==> config.mk <==
export PLATFORM = ihp-sg13g2
export DESIGN_NAME = adc_frame_packer
export DESIGN_NICKNAME = d
export VERILOG_FILES = /design/src/rtl/adc_link_pkg.sv /design/src/rtl/adc_frame_packer.sv
export SDC_FILE = /design/constraint.sdc
export NUM_CORES = 1
export LEC_CHECK = 0
export ABC_AREA = 1
export BUFFER_PORTS_ARGS = -buffer_cell sg13g2_buf_2
export CORE_UTILIZATION = 45
export CTS_CLUSTER_DIAMETER = 120
export DETAILED_ROUTE_END_ITERATION = 7
export PLACE_DENSITY_LB_ADDON = 0.3
export SYNTH_ARGS = -nofsm -noshare
export SYNTH_HDL_FRONTEND = slang
export SYNTH_SLANG_ARGS = --single-unit
==> constraint.sdc <==
create_clock -name CLK -period 1 [get_ports CLK]
set_input_delay 0.05 -clock CLK [delete_from_list [all_inputs] [get_ports CLK]]
set_output_delay 0.05 -clock CLK [all_outputs]
set_load 0.1 [all_outputs]
==> src/rtl/adc_link_pkg.sv <==
// Shared definitions for the ADC host link: frame packer states, framing constants
// and host command codes used by the packer and the command parser.
package adc_link_pkg;

    typedef enum logic [3:0] {
        StIdle,
        StSyncA,
        StSyncB,
        StLenL,
        StLenH,
        StRdReq,
        StRdWait,
        StDatL,
        StDatH,
        StCsum,
        StDone
    } packerState_t;

    localparam logic [7:0]  SYNC0_DEFAULT = 8'hA5;
    localparam logic [7:0]  SYNC1_DEFAULT = 8'h5A;
    localparam int unsigned FRAME_HDR_LEN = 4;

    typedef enum logic [7:0] {
        CmdNop     = 8'h00,
        CmdArm     = 8'h01,
        CmdAbort   = 8'h02,
        CmdReadout = 8'h03,
        CmdStatus  = 8'h04
    } hostCmd_t;

endpackage

==> src/rtl/adc_frame_packer.sv <==
// Reads the captured sample RAM and emits a framed, handshaked byte stream for the FT245
// driver. Define FRAME_CHECKSUM_EN to append an XOR checksum byte after the payload.
module adc_frame_packer
    import adc_link_pkg::*;
#(
    parameter int unsigned ADDR_W = 10,
    parameter logic [7:0]  SYNC0  = SYNC0_DEFAULT,
    parameter logic [7:0]  SYNC1  = SYNC1_DEFAULT
) (
    input  logic              CLK,
    input  logic              RST,
    input  logic              START,
    input  logic [ADDR_W-1:0] LAST_ADDR,
    output logic [ADDR_W-1:0] RAM_RD_ADDR,
    input  logic [15:0]       RAM_RD_DATA,
    output logic [7:0]        TX_DATA,
    output logic              TX_VALID,
    input  logic              TX_READY,
    output logic              BUSY,
    output logic              FRAME_DONE
);

    localparam logic [ADDR_W-1:0] ADDR_ONE = {{(ADDR_W-1){1'b0}}, 1'b1};

    packerState_t      stateQ, stateD;
    logic [15:0]       lenQ, lenD;
    logic [ADDR_W-1:0] lastAddrQ, lastAddrD;
    logic [ADDR_W-1:0] addrQ, addrD;
    logic [15:0]       wordQ, wordD;
    logic              xfer;

`ifdef FRAME_CHECKSUM_EN
    logic [7:0] csumQ, csumD;
`endif

    assign xfer        = TX_VALID && TX_READY;
    assign RAM_RD_ADDR = addrQ;

    always_comb begin
        stateD    = stateQ;
        lenD      = lenQ;
        lastAddrD = lastAddrQ;
        addrD     = addrQ;
        wordD     = wordQ;
        unique case (stateQ)
            StIdle: begin
                if (START) begin
                    lenD      = 16'(LAST_ADDR) + 16'd1;
                    lastAddrD = LAST_ADDR;
                    addrD     = '0;
                    stateD    = StSyncA;
                end
            end
            StSyncA: if (xfer) stateD = StSyncB;
            StSyncB: if (xfer) stateD = StLenL;
            StLenL:  if (xfer) stateD = StLenH;
            StLenH:  if (xfer) stateD = StRdReq;
            StRdReq: stateD = StRdWait;
            StRdWait: begin
                wordD  = RAM_RD_DATA;
                stateD = StDatL;
            end
            StDatL:  if (xfer) stateD = StDatH;
            StDatH: begin
                if (xfer) begin
                    if (addrQ == lastAddrQ) begin
`ifdef FRAME_CHECKSUM_EN
                        stateD = StCsum;
`else
                        stateD = StDone;
`endif
                    end else begin
                        addrD  = addrQ + ADDR_ONE;
                        stateD = StRdReq;
                    end
                end
            end
            StCsum:  if (xfer) stateD = StDone;
            StDone:  stateD = StIdle;
            default: stateD = StIdle;
        endcase
    end

    // Outputs decode straight from registered state so TX_DATA holds while stalled.
    always_comb begin
        TX_VALID = 1'b0;
        TX_DATA  = 8'h00;
        unique case (stateQ)
            StSyncA: begin TX_VALID = 1'b1; TX_DATA = SYNC0;        end
            StSyncB: begin TX_VALID = 1'b1; TX_DATA = SYNC1;        end
            StLenL:  begin TX_VALID = 1'b1; TX_DATA = lenQ[7:0];    end
            StLenH:  begin TX_VALID = 1'b1; TX_DATA = lenQ[15:8];   end
            StDatL:  begin TX_VALID = 1'b1; TX_DATA = wordQ[7:0];   end
            StDatH:  begin TX_VALID = 1'b1; TX_DATA = wordQ[15:8];  end
`ifdef FRAME_CHECKSUM_EN
            StCsum:  begin TX_VALID = 1'b1; TX_DATA = csumQ;        end
`endif
            default: begin TX_VALID = 1'b0; TX_DATA = 8'h00;        end
        endcase
    end

    assign BUSY       = (stateQ != StIdle) && (stateQ != StDone);
    assign FRAME_DONE = (stateQ == StDone);

    always_ff @(posedge CLK) begin
        if (RST) begin
            stateQ    <= StIdle;
            lenQ      <= '0;
            lastAddrQ <= '0;
            addrQ     <= '0;
            wordQ     <= '0;
        end else begin
            stateQ    <= stateD;
            lenQ      <= lenD;
            lastAddrQ <= lastAddrD;
            addrQ     <= addrD;
            wordQ     <= wordD;
        end
    end

`ifdef FRAME_CHECKSUM_EN
    // Sync bytes are excluded; the running XOR covers length and payload only.
    always_comb begin
        csumD = csumQ;
        if (stateQ == StIdle && START) begin
            csumD = '0;
        end else if (xfer && (stateQ inside {StLenL, StLenH, StDatL, StDatH})) begin
            csumD = csumQ ^ TX_DATA;
        end
    end

    always_ff @(posedge CLK) begin
        if (RST) begin
            csumQ <= '0;
        end else begin
            csumQ <= csumD;
        end
    end
`endif

endmodule

## Word level (Yosys, flattened, before mapping)

Index checks and enable logic that the tools add are counted.

| word-level totals | value |
|---|---|
| register bits after elaboration | 56 |
| latch bits | 0 |
| bits in writable memories | 0 |
| bits in read-only memories | 0 |
| bits of input ports | 30 |
| logic and storage cells | 53 |
| memories kept | 0 |

| operators by class | value |
|---|---|
| add/sub/neg operators | 2 |
| multiply operators | 0 |
| div/mod/pow operators | 0 |
| order comparisons | 0 |
| equality and inequality tests | 21 |
| shift-type cells | 0 |
| multiplexer cells | 16 |
| bitwise operators | 0 |
| reductions and logical operators | 9 |

Operators with widths:

| operator | count |
|---|---|
| $pmux 8 s6 | 1 |
| $pmux 4 s10 | 1 |
| $mux 4 | 9 |
| $mux 10 | 3 |
| $pmux 10 s2 | 1 |
| $ne 2x2->1 const B | 9 |
| $eq 4x3->1 const B | 4 |
| $eq 4x4->1 const B | 3 |
| $add 10x1->11 const B | 1 |
| $add 10x1->10 const B | 1 |
| $eq 10x10->1 | 1 |
| $eq 4x2->1 const B | 2 |
| $reduce_and 8->1 | 1 |
| $reduce_or 6->1 | 1 |
| $eq 4x1->1 const B | 1 |
| $logic_not 4->1 | 1 |
| $ne 4x4->1 const B | 1 |
| $reduce_and 4->1 | 1 |
| $reduce_bool 4->1 | 1 |
| $logic_and 1x1->1 | 2 |
| $reduce_and 2->1 | 1 |
| $reduce_bool 2->1 | 1 |
| $mux 1 | 1 |

## Longest topological paths before layout

Gate-level depths: netlist of the first run.

| depth | value |
|---|---|
| depth in word-level cells | 6 |
| mapped depth | 11 |
| gate-level depth less buffers | 11 |

## Least setup slack after synthesis of the first run

Ideal clock, no wire load.

| path | value |
|---|---|
| path type | reg-to-reg |
| start | reg stateQ[0] |
| end | reg stateQ[3] |
| library setup time | 0.117 ns |
| arrival time | 1.748 ns |
| setup slack | -0.865 ns |
| stages on the path, launching flop included | 9 |
| buffers on the path | 0 |
| period minus slack after synthesis | 1.865 ns |
| path through | dfrbpq_1 > nor2_2 > inv_1 > nand2_1 > nand4_1 > nand2b_1 > nand2b_2 > nand3b_1 > and2_1 |

| on the way | value |
|---|---|
| longest elaborated chain between the ends | 6 |
| elaborated cells on any way between the ends | 23 |

Ends and longest elaborated chain:

| element | RTL line | RTL |
|---|---|---|
| start, declared | adc_frame_packer.sv:25 | `packerState_t stateQ, stateD;` |
| start signal, assigned | adc_frame_packer.sv:107 | `stateQ <= StIdle;` |
| start signal, assigned | adc_frame_packer.sv:113 | `stateQ <= stateD;` |
| $eq 4x4->1 (tied with other cells) | adc_frame_packer.sv:88 | `unique case (stateQ)` |
| $reduce_or 6->1 (no source line) * | -- |  |
| $mux 1 * | adc_frame_packer.sv:88 |  |
| net TX_VALID | adc_frame_packer.sv:17 | `output logic TX_VALID,` |
| $logic_and 1x1->1 * | adc_frame_packer.sv:36 | `assign xfer = TX_VALID && TX_READY;` |
| $ne 2x2->1 (no source line) | -- |  |
| $reduce_and 8->1 (no source line) * | -- |  |

The timed path passes the listed nets; every way through them passes the cells marked *.
A chain may end at the register's enable or synchronous reset.

## Worst setup path in the final report of the first run

| path | value |
|---|---|
| start | reg stateQ[1] |
| end | reg stateQ[3] |

| on the way | value |
|---|---|
| longest elaborated chain between the ends | 6 |
| elaborated cells on any way between the ends | 23 |

Ends and longest elaborated chain:

| element | RTL line |
|---|---|
| $eq 4x4->1 (tied with other cells) | adc_frame_packer.sv:45, adc_frame_packer.sv:88 |
| $reduce_or 6->1 (no source line) | -- |
| $mux 1 | adc_frame_packer.sv:88 |
| $logic_and 1x1->1 | adc_frame_packer.sv:36 |
| $ne 2x2->1 (no source line) | -- |
| $reduce_and 8->1 (no source line) | -- |

Parallel ways exist; a longest one is shown, timed or not.

==> out/metrics.csv, run 1 <==
metric;value;unit
gr usage total;0.08001;
initial DRC count;199;
final WL;12.28;mm
Vias per Instance;5.335;
Slew @ Worst Pin;0.2191;ns
Worst-path clk slew;0.05;ns
dpl hpwl;8.481;mm
PnR worst setup slack;-0.3200;ns
clk_skew;0.007115;ns
starting density of the core;0.4700;
Cell Area, Placed;6926;um2
startpoint types;register;
worst hold path class;input pin to register;
drt first pass iters;4;
leakage;240.7;nW
Worst EP arrival;1.45;ns
Fillers;475;
area of the multi-input gates;2332;um2
RD Place Congestion;0.5112;
clk root buf;buf_4;
relative slew slack;0.9126;
final instance area;8038;um2
antenna cells;0;
Die Span X;140.9;um
failing checks;negative setup slack;
initial antenna violation count;0;
final setup vio count;62;
Die Area;19840;um2
Final ANT Viol Nets;0;
average wire per standard cell;21.55;um
area growth from synthesis to layout;59.41;%
Clock Path Buffers;2;
H-tree depth;3;
Fmax achieved;757.6;MHz
register area;2524;um2
Yosys top cell by area;dfrbpq_1;
Yosys top cell area share;0.4955;
I/O Buffers;50;
# clock sinks;51;
final hold viol count;0;
chip height;140.9;um
Critical Path RT;1.13;ns
row count;27;
CTS tree;built;
Final period util;1.320;
Power Dens Cells;1138;nW/um2
synth top area cells;dfrbpq_1 50%, a21oi_1 9.2%, o21ai_1 8.1%, nand2_1 5.0%, inv_1 4.9%;
number of buffers created by CTS;9;
insertion delay to the later sink of the worst-skew pair;0.24;ns
io pins;51;
max-fanout violation count;0;
pin count of the biggest net entering global routing;9;
fin crit period;1.320;ns
Worst Setup Path Type;register to register;
Max Slew Vio Count;0;
max_cap viols;0;
vias in the first global route;2932;
status;complete, but fails checks;
distinct cell type count after synthesis;27;
first-pass GRT wire length;17.86;mm
VDD IR max;11.29;mV
Cell Area, Synth;5042;um2
DRC;0;
register area share after synthesis;0.4955;
n_taps;0;
core area;10730;um2
Mapped Cells;341;
unrepaired setup endpoints after global routing;true;
syn avg cell area;14.79;um2
Overflow after GRT;0;
crit end category;register;
YS warnings;1;
Placed Cells;517;
via count;3041;
Non-Filler Instances;570;
register bit total from synthesis;51;
Final nets;595;
share of cells above drive strength 1;0.3246;
CP Max Fanout;8;
[per-stage QoR]
| step | power, mW | utilization | TNS, ns | hold slack [ns] | setup slack [ns] |
|---|---|---|---|---|---|
| floorplan | 5.305 | - | -6.527 | 0.1495 | -0.8366 |
| global placement | 6.988 | 0.6455 | -0.6914 | 0.2407 | -0.07736 |
| detailed placement | 7.053 | 0.6455 | -1.785 | 0.2490 | -0.1446 |
| CTS | 8.245 | 0.6990 | -7.423 | 0.002647 | -0.3018 |
| global route | 9.528 | 0.7492 | -15.30 | -0.001669 | -0.3954 |
| finish | 9.148 | 0.7492 | -10.48 | 0.01505 | -0.3200 |
[state kept, by name, summed over array words and instances (netlist names)]
signal       flops
RAM_RD_ADDR     10
stateQ           4
lastAddrQ       10
lenQ            11
wordQ           16
[what timing repair did]
item | 4_1_cts | 5_1_grt
setup buffers | 24 | 13
hold buffers | 3 | 1
pin swaps | 22 | 28
endpoints found under the setup margin | 50 | 62
endpoints found under the hold margin | 3 | 1
gates resized for setup | 38 | 60
[cells by family after synthesis]
family / synth area share
compound gates: 0.1964
xor+xnor: 0.04606
buf+inv: 0.07557
flops: 0.4955
other cells: 0.001439
simple gates: 0.1850
[critical path, cell delays in order, from the launching register on]
cell and delay [ns]:
dfrbpq_2 0.20, buf_8 0.08, nand2_2 0.04, buf_1 0.08, inv_2 0.03, nand2_2 0.05
buf_1 0.08, nand4_1 0.10, buf_2 0.11, nand2b_1 0.05, nand2b_2 0.13, nand3b_1 0.17
and2_1 0.10
[where the power goes]
| part | switching [mW] | internal (mW) | total [mW] |
|---|---|---|---|
| Combinational | 2.37 | 2.44 | 4.81 |
| Clock | 0.495 | 0.370 | 0.865 |
| Sequential | 0.164 | 3.31 | 3.48 |
| Total | 3.03 | 6.12 | 9.15 |
[placed cells by master (no fill, tap or decap), drive strengths merged, types with 9 or more instances in the layout]
cell    count
a21oi      51
buf       183
dfrbpq     51
inv        53
nand2      40
nand3      12
nor2       24
nor2b       9
o21ai      45
tiehi      51
xnor2      14
[worst paths after layout]
path	from	to	slack, ns	cells past startpoint
min reg2reg	wordQ[10]	wordQ[10]	0.29	2
max	stateQ[1]	stateQ[3]	-0.32	12
min	RAM_RD_DATA[5]	wordQ[5]	0.02	3
max reg2reg	stateQ[1]	stateQ[3]	-0.32	12
[synth_stat cells]
cell	n
dfrbpq_1	51
tiehi	1
buf_8	1
nand4_1	5
nor2b_1	6
nand2b_1	5
nand2b_2	1
nor2b_2	3
o21ai_1	45
xnor2_1	14
nor3_1	3
inv_2	3
nand2_1	35
a21oi_1	51
buf_2	2
a22oi_1	7
nand2_2	5
nor3_2	3
nor2_2	5
nand3b_1	1
xor2_1	2
a221oi_1	3
buf_1	10
nand3_1	12
nor2_1	19
and2_1	3
inv_1	45
[layer usage]
metal   up-vias  track usage  wire length, um
Metal1     1574            -                -
Metal2     1358       0.2079             6870
Metal3      102       0.1173             4839
Metal4        7     0.006577              528
Metal5        -            0               44
[layout make-up]
class                      count  share of cell area
clock inverter                 5            0.003386
sequential                    51              0.3140
multi-input combinational    228              0.2901
inverter                      48             0.03905
timing repair buffer         176              0.2894
tie                           51             0.04605
clock buffer                  11             0.01806
Note: power is estimated with default switching activity, not from simulation.
==> run 2: changes to the inputs <==
--- a/config.mk
+++ b/config.mk
@@ -7,6 +7,7 @@
 export LEC_CHECK = 0
 export ABC_AREA = 1
 export BUFFER_PORTS_ARGS = -buffer_cell sg13g2_buf_2
+export CORE_MARGIN = 20
 export CORE_UTILIZATION = 45
 export CTS_CLUSTER_DIAMETER = 120
 export DETAILED_ROUTE_END_ITERATION = 7
==> constraint.sdc (replaced) <==
create_clock -name CLK -period 1 [get_ports CLK]
set_input_delay 0.2 -clock CLK [delete_from_list [all_inputs] [get_ports CLK]]
set_output_delay 0.2 -clock CLK [all_outputs]
set_load 0.1 [all_outputs]
==> run 2 against run 1 <==
Effect of this change: the flow still finishes with violations (negative setup slack); routed wire length grew 2.6%; global-route usage grew 0.097 points; sequential power is essentially flat; via count is essentially flat; clock skew shrank 0.0031 ns; setup slack lost 0.059 ns; power shrank 0.26%; combinational power is essentially flat; clock power shrank 2%; largest cell class unchanged; highest routed layer is now Metal4.
==> out/metrics.csv, run 2 (synthesis gave the netlist of run 1 again) <==
metric;value;unit;change
status;complete, but fails checks;;unchanged
failing checks;negative setup slack;;unchanged
initial antenna violation count;0;;unchanged
clk root buf;buf_4;;unchanged
vias in the first global route;3089;;was 2,932
DRC;0;;unchanged
average wire per standard cell;21.96;um;was 21.55 um
max-fanout violation count;0;;unchanged
max incr delay on CP;0.21;ns;was 0.20 ns
Placed Cells;527;;was 517
most common cell after layout, fill and taps aside;buf_1;;unchanged
Largest register FFs;16;;unchanged
leakage;244.2;nW;was 240.7 nW
Fillers;439;;was 475
worst-path cell chain;buf_2, buf_1, inv_2, nor3_2, buf_2, a221oi_1, nand2_2, buf_16;;was buf_8, nand2_2, buf_1, inv_2, nand2_2, buf_1, nand4_1, buf_2, nand2b_1, nand2b_2, nand3b_1, and2_1
hold path depth;2;;was 3
fin crit period;1.379;ns;was 1.320 ns
H-tree depth;3;;unchanged
dpl hpwl;8.911;mm;was 8.481 mm
CP dominant cell by count;buf_2;;
gr usage total;0.08098;;was 0.08001
Power Dens Cells;1113;nW/um2;was 1138 nW/um2
Buf/Inv on CP;5;;unchanged
Biggest register;wordQ;;unchanged
clk_skew;0.003990;ns;was 0.007115 ns
RD Place Congestion;0.5187;;was 0.5112
drt first pass iters;4;;unchanged
I/O Buffers;50;;unchanged
unrepaired setup endpoints after global routing;true;;unchanged
relative slew slack;0.9129;;was 0.9126
pin count of the biggest net entering global routing;9;;unchanged
Worst Setup Path Type;register to primary output;;was register to register
Max Slew Vio Count;0;;unchanged
number of buffers created by CTS;9;;unchanged
share of cells above drive strength 1;0.3345;;was 0.3246
crit end category;primary output;;was register
Fmax achieved;725.1;MHz;was 757.6 MHz
antenna cells;0;;unchanged
core area;10780;um2;was 10,730 um2
Die Area;21270;um2;was 19,840 um2
# clock sinks;51;;unchanged
Worst-path clk slew;0.05;ns;about the same
most frequent cells in the layout;82 x buf_1, 52 x buf_2, 51 x tiehi, 45 x o21ai_1, 42 x inv_1;;was 81 x buf_1, 54 x buf_2, 51 x tiehi, 45 x o21ai_1, 42 x inv_1
initial DRC count;230;;was 199
CP Max Fanout;3;;was 8
setup TNS;-10.62;ns;was -10.48 ns
CTS hold repair buffers;0;;was 3
CP Depth;8;;was 12
row count;27;;unchanged
final WL;12.61;mm;was 12.28 mm
Final nets;599;;was 595
n_taps;0;;unchanged
PnR worst setup slack;-0.3792;ns;was -0.3200 ns
final hold viol count;0;;unchanged
area growth from synthesis to layout;62.54;%;was 59.41%
Total Power;9.124;mW;was 9.148 mW
max_cap viols;0;;unchanged
insertion delay to the later sink of the worst-skew pair;0.23;ns;was 0.24 ns
CTS tree;built;;unchanged
io pins;51;;unchanged
cell count of the worst reg-to-reg path;10;;was 12
Clock Path Buffers;2;;unchanged
Largest regs;wordQ (16), lenQ (11);;unchanged
Final period util;1.379;;was 1.320
via count;3040;;was 3,041
Non-Filler Instances;574;;was 570
startpoint types;register;;unchanged
worst hold path class;input pin to register;;unchanged
chip height;145.9;um;was 140.9 um
Vias per Instance;5.296;;was 5.335
Worst EP arrival;1.18;ns;was 1.45 ns
final setup vio count;60;;was 62
Slew @ Worst Pin;0.2185;ns;was 0.2191 ns
Crit-path slowest cell;dfrbpq_2;;unchanged
starting density of the core;0.4678;;was 0.4700
Die Span X;145.9;um;was 140.9 um
family with the most delay on the worst path;buffers and inverters;;was simple AND/OR/NAND/NOR gates
Critical Path RT;0.80;ns;was 1.13 ns
Overflow after GRT;0;;unchanged
Final ANT Viol Nets;0;;unchanged
first-pass GRT wire length;19.74;mm;was 17.86 mm
VDD IR max;16.46;mV;was 11.29 mV
-- run 2: cell count changes in the layout (fill, tap and decap cells not counted), sizes merged --
cell,previous run,this run
buf,183,191
dlygate4sd3,4,0
-- run 2: cell type report --
type / instances / area [um2] / share of cell area
clock buffer: 11 / 145.2 / 0.01771
clock inverter: 5 / 27.22 / 0.003321
inverter: 48 / 295.7 / 0.03609
multi-input combinational: 228 / 2337 / 0.2851
sequential: 51 / 2524 / 0.3079
tie: 51 / 370.1 / 0.04516
timing repair buffer: 180 / 2497 / 0.3046
-- run 2: final timing paths --
path | startpoint | slack [ns] | to
worst max-delay path | stateQ[0] | -0.38 | TX_DATA[2]
worst min-delay path | RST | 0.13 | lastAddrQ[0]
worst max register to register | stateQ[0] | -0.28 | stateQ[2]
worst min register to register | wordQ[4] | 0.30 | wordQ[4]
-- run 2: power by group --
| part | internal (mW) | switching [mW] |
|---|---|---|
| registers | 3.31 | 0.174 |
| clock network | 0.370 | 0.481 |
| logic | 2.39 | 2.39 |
-- run 2: layer usage --
| metal | global-route usage | up-vias | wire length (um) |
|---|---|---|---|
| Metal2 | 0.2181 | 1362 | 7205 |
| Metal4 | 0.002813 | 0 | 509 |
| Metal1 | - | 1580 | - |
| Metal5 | 0 | - | 0 |
| Metal3 | 0.1162 | 98 | 4889 |
-- run 2: timing repair --
item                                    4_1_cts  5_1_grt
setup buffers                                29        7
endpoints found under the hold margin         0        0
pin swaps                                    30       19
endpoints found under the setup margin       54       70
gates resized for setup                      75       31
-- run 2: stage by stage --
step           hold slack, ns  area (um2)    util  worst slack, ns
2_1_floorplan          0.2661        5483       -          -0.8366
3_3_place_gp           0.2761        7120  0.6606          -0.1125
3_5_place_dp           0.2799        7127  0.6613          -0.1792
4_1_cts                0.1263        7987  0.7411          -0.3787
5_1_grt                0.1065        8196  0.7604          -0.4542
6_report               0.1269        8196  0.7604          -0.3792
==> run 3: changes to the inputs <==
--- a/config.mk
+++ b/config.mk
@@ -8,7 +8,7 @@
 export ABC_AREA = 1
 export BUFFER_PORTS_ARGS = -buffer_cell sg13g2_buf_2
 export CORE_MARGIN = 20
-export CORE_UTILIZATION = 45
+export CORE_UTILIZATION = 51
 export CTS_CLUSTER_DIAMETER = 120
 export DETAILED_ROUTE_END_ITERATION = 7
 export PLACE_DENSITY_LB_ADDON = 0.3
==> run 3 against run 2 <==
Effect of this change: the flow still finishes with violations (negative setup slack); flip-flop and latch count did not move; critical path depth decreased by 1; clock-buffer cell count did not move; sequential power about the same; fmax down 7.8%; highest routed layer is now Metal5.
==> out/metrics.csv, run 3 (synthesis gave the netlist of run 1 again) <==
metric;value;unit;change
status;complete, but fails checks;;unchanged
failing checks;negative setup slack;;unchanged
Max Slew Vio Count;0;;unchanged
vias in the first global route;3343;;was 3,089
n_taps;0;;unchanged
setup TNS;-17.16;ns;was -10.62 ns
Final ANT Viol Nets;0;;unchanged
Placed Cells;529;;was 527
Die Area;19440;um2;was 21,270 um2
Hold Path Origin;RST;;unchanged
initial DRC count;455;;was 230
crit path launch;stateQ[2];;was stateQ[0]
register area;2524;um2;unchanged
final WL;18.34;mm;was 12.61 mm
Die Span X;139.4;um;was 145.9 um
CTS tree;built;;unchanged
Final period util;1.496;;was 1.379
Clock Path Buffers;2;;unchanged
Int Power;6.310;mW;was 6.075 mW
io pins;51;;unchanged
dpl hpwl;9.216;mm;was 8.911 mm
insertion delay to the later sink of the worst-skew pair;0.24;ns;was 0.23 ns
most common cell after layout, fill and taps aside;buf_1;;unchanged
final hold viol count;0;;unchanged
Power Dens Cells;1169;nW/um2;was 1113 nW/um2
clk_skew;0.01016;ns;was 0.003990 ns
Critical Path RT;0.80;ns;about the same
via count;3727;;was 3,040
Fillers;233;;was 439
hold path depth;2;;unchanged
fin crit period;1.496;ns;was 1.379 ns
drt first pass iters;4;;unchanged
Biggest register;wordQ;;unchanged
DRC;0;;unchanged
Cell Area, Placed;7004;um2;was 7127 um2
leakage;163.7;nW;was 244.2 nW
routed wl Metal3;7.075;mm;was 4.889 mm
number of buffers created by CTS;9;;unchanged
initial antenna violation count;0;;unchanged
VDD IR max;16.55;mV;was 16.46 mV
Sequential Power Share;0.358;;was 0.382
max incr delay on CP;0.22;ns;was 0.21 ns
starting density of the core;0.5396;;was 0.4678
Non-Filler Instances;588;;was 574
wl on Metal2;8.637;mm;was 7.205 mm
setup slack, reg-to-reg;-0.48;ns;was -0.28 ns
Slew @ Worst Pin;0.2858;ns;was 0.2185 ns
gr usage total;0.1053;;was 0.08098
utilization after layout;0.8983;;was 0.7604
Overflow after GRT;0;;unchanged
most frequent cells in the layout;99 x buf_1, 53 x buf_2, 51 x tiehi, 45 x o21ai_1, 42 x inv_1;;was 82 x buf_1, 52 x buf_2, 51 x tiehi, 45 x o21ai_1, 42 x inv_1
max-fanout violation count;0;;unchanged
clk root buf;buf_4;;unchanged
Worst-path clk slew;0.06;ns;was 0.05 ns
pin count of the biggest net entering global routing;9;;unchanged
Logic pwr share;0.547;;was 0.524
Vias per Instance;6.338;;was 5.296
relative slew slack;0.8860;;was 0.9129
max_cap viols;0;;unchanged
Crit-path slowest cell;dfrbpq_2;;unchanged
average wire per standard cell;31.18;um;was 21.96 um
unrepaired setup endpoints after global routing;true;;unchanged
CP Max Fanout;8;;was 3
worst hold path class;input pin to register;;unchanged
Metal4 routed WL;2.553;mm;was 509 um
antenna cells;0;;unchanged
RD Place Congestion;0.5245;;was 0.5187
Largest regs;wordQ (16), lenQ (11);;unchanged
I/O Buffers;50;;unchanged
area of the multi-input gates;2368;um2;was 2337 um2
H-tree depth;3;;unchanged
Worst EP arrival;1.30;ns;was 1.18 ns
final instance area;8393;um2;was 8196 um2
final setup vio count;63;;was 60
Fmax achieved;668.6;MHz;was 725.1 MHz
clock power share;0.094;;was 0.093
launching point of the worst reg2reg path;stateQ[3];;was stateQ[0]
NetSw;3.499;mW;was 3.049 mW
Largest register FFs;16;;unchanged
CP dominant cell by count;nor2_2;;was buf_2
crit end category;primary output;;unchanged
cell count of the worst reg-to-reg path;12;;was 10
chip height;139.4;um;was 145.9 um
worst-path cell chain;nor2_2, inv_2, nor2_2, buf_1, a22oi_1, nand2_2, buf_16;;was buf_2, buf_1, inv_2, nor3_2, buf_2, a221oi_1, nand2_2, buf_16
sw frac;0.3567;;was 0.3342
Final nets;613;;was 599
# clock sinks;51;;unchanged
area growth from synthesis to layout;66.46;%;was 62.54%
row count;25;;was 27
Min Hold Slack;0.1549;ns;was 0.1269 ns
PnR worst setup slack;-0.4956;ns;was -0.3792 ns
first-pass GRT wire length;22.92;mm;was 19.74 mm
startpoint types;register;;unchanged
core area;9344;um2;was 10,780 um2
Worst Setup Path Type;register to primary output;;unchanged
share of cells above drive strength 1;0.3350;;was 0.3345
## run 3: timing repair
item | 4_1_cts | 5_1_grt
setup buffers | 35 | 18
hold buffers | 0 | 0
setup endpoints to repair | 54 | 70
gates resized for setup | 79 | 55
pin swaps | 34 | 22
## run 3: metrics by stage
stage | setup WS, ns | power (mW)
global placement | -0.1260 | 7.020
global route | -0.5423 | 10.06
detailed placement | -0.1591 | 7.127
floorplan | -0.8366 | 5.305
CTS | -0.3638 | 8.933
finish | -0.4956 | 9.809
## run 3: power by group through the flow
stage,Sequential (mW),Clock (mW),Combinational (mW)
after CTS,3.48,0.861,4.59
after global routing,3.53,0.979,5.55
after detailed placement,3.53,0,3.60
after floorplan,3.49,0,1.82
final,3.52,0.925,5.37
after global placement,3.51,0,3.51
## run 3: final cells by class
| type | instances | area share |
|---|---|---|
| timing repair buffer | 194 | 0.3165 |
| clock buffer | 11 | 0.01729 |
| inverter | 48 | 0.03610 |
| multi-input combinational | 228 | 0.2821 |
| sequential | 51 | 0.3007 |
| clock inverter | 5 | 0.003243 |
| tie | 51 | 0.04410 |
## run 3: path summary, 6_finish.rpt
kind / endpoint
worst max register to register: stateQ[0]
worst min register to register: wordQ[14]
worst max-delay path: TX_DATA[2]
worst min-delay path: RAM_RD_ADDR[8]
## run 3: worst max-delay path, delay by kind of cell (launching register included)
| kind | cells | cell delay (ns) |
|---|---|---|
| buffers and inverters | 3 | 0.30 |
| flip-flops | 1 | 0.22 |
| AO/OA/AOI/OAI | 1 | 0.11 |
| AND/OR/NAND/NOR | 3 | 0.40 |
## run 3: metal layers
metal	up-vias	share of wire	global-route usage
Metal4	5	0.14	0.008871
Metal2	1766	0.47	0.2887
Metal3	349	0.39	0.1433
Metal5	-	0.0037	0
Metal1	1607	-	-
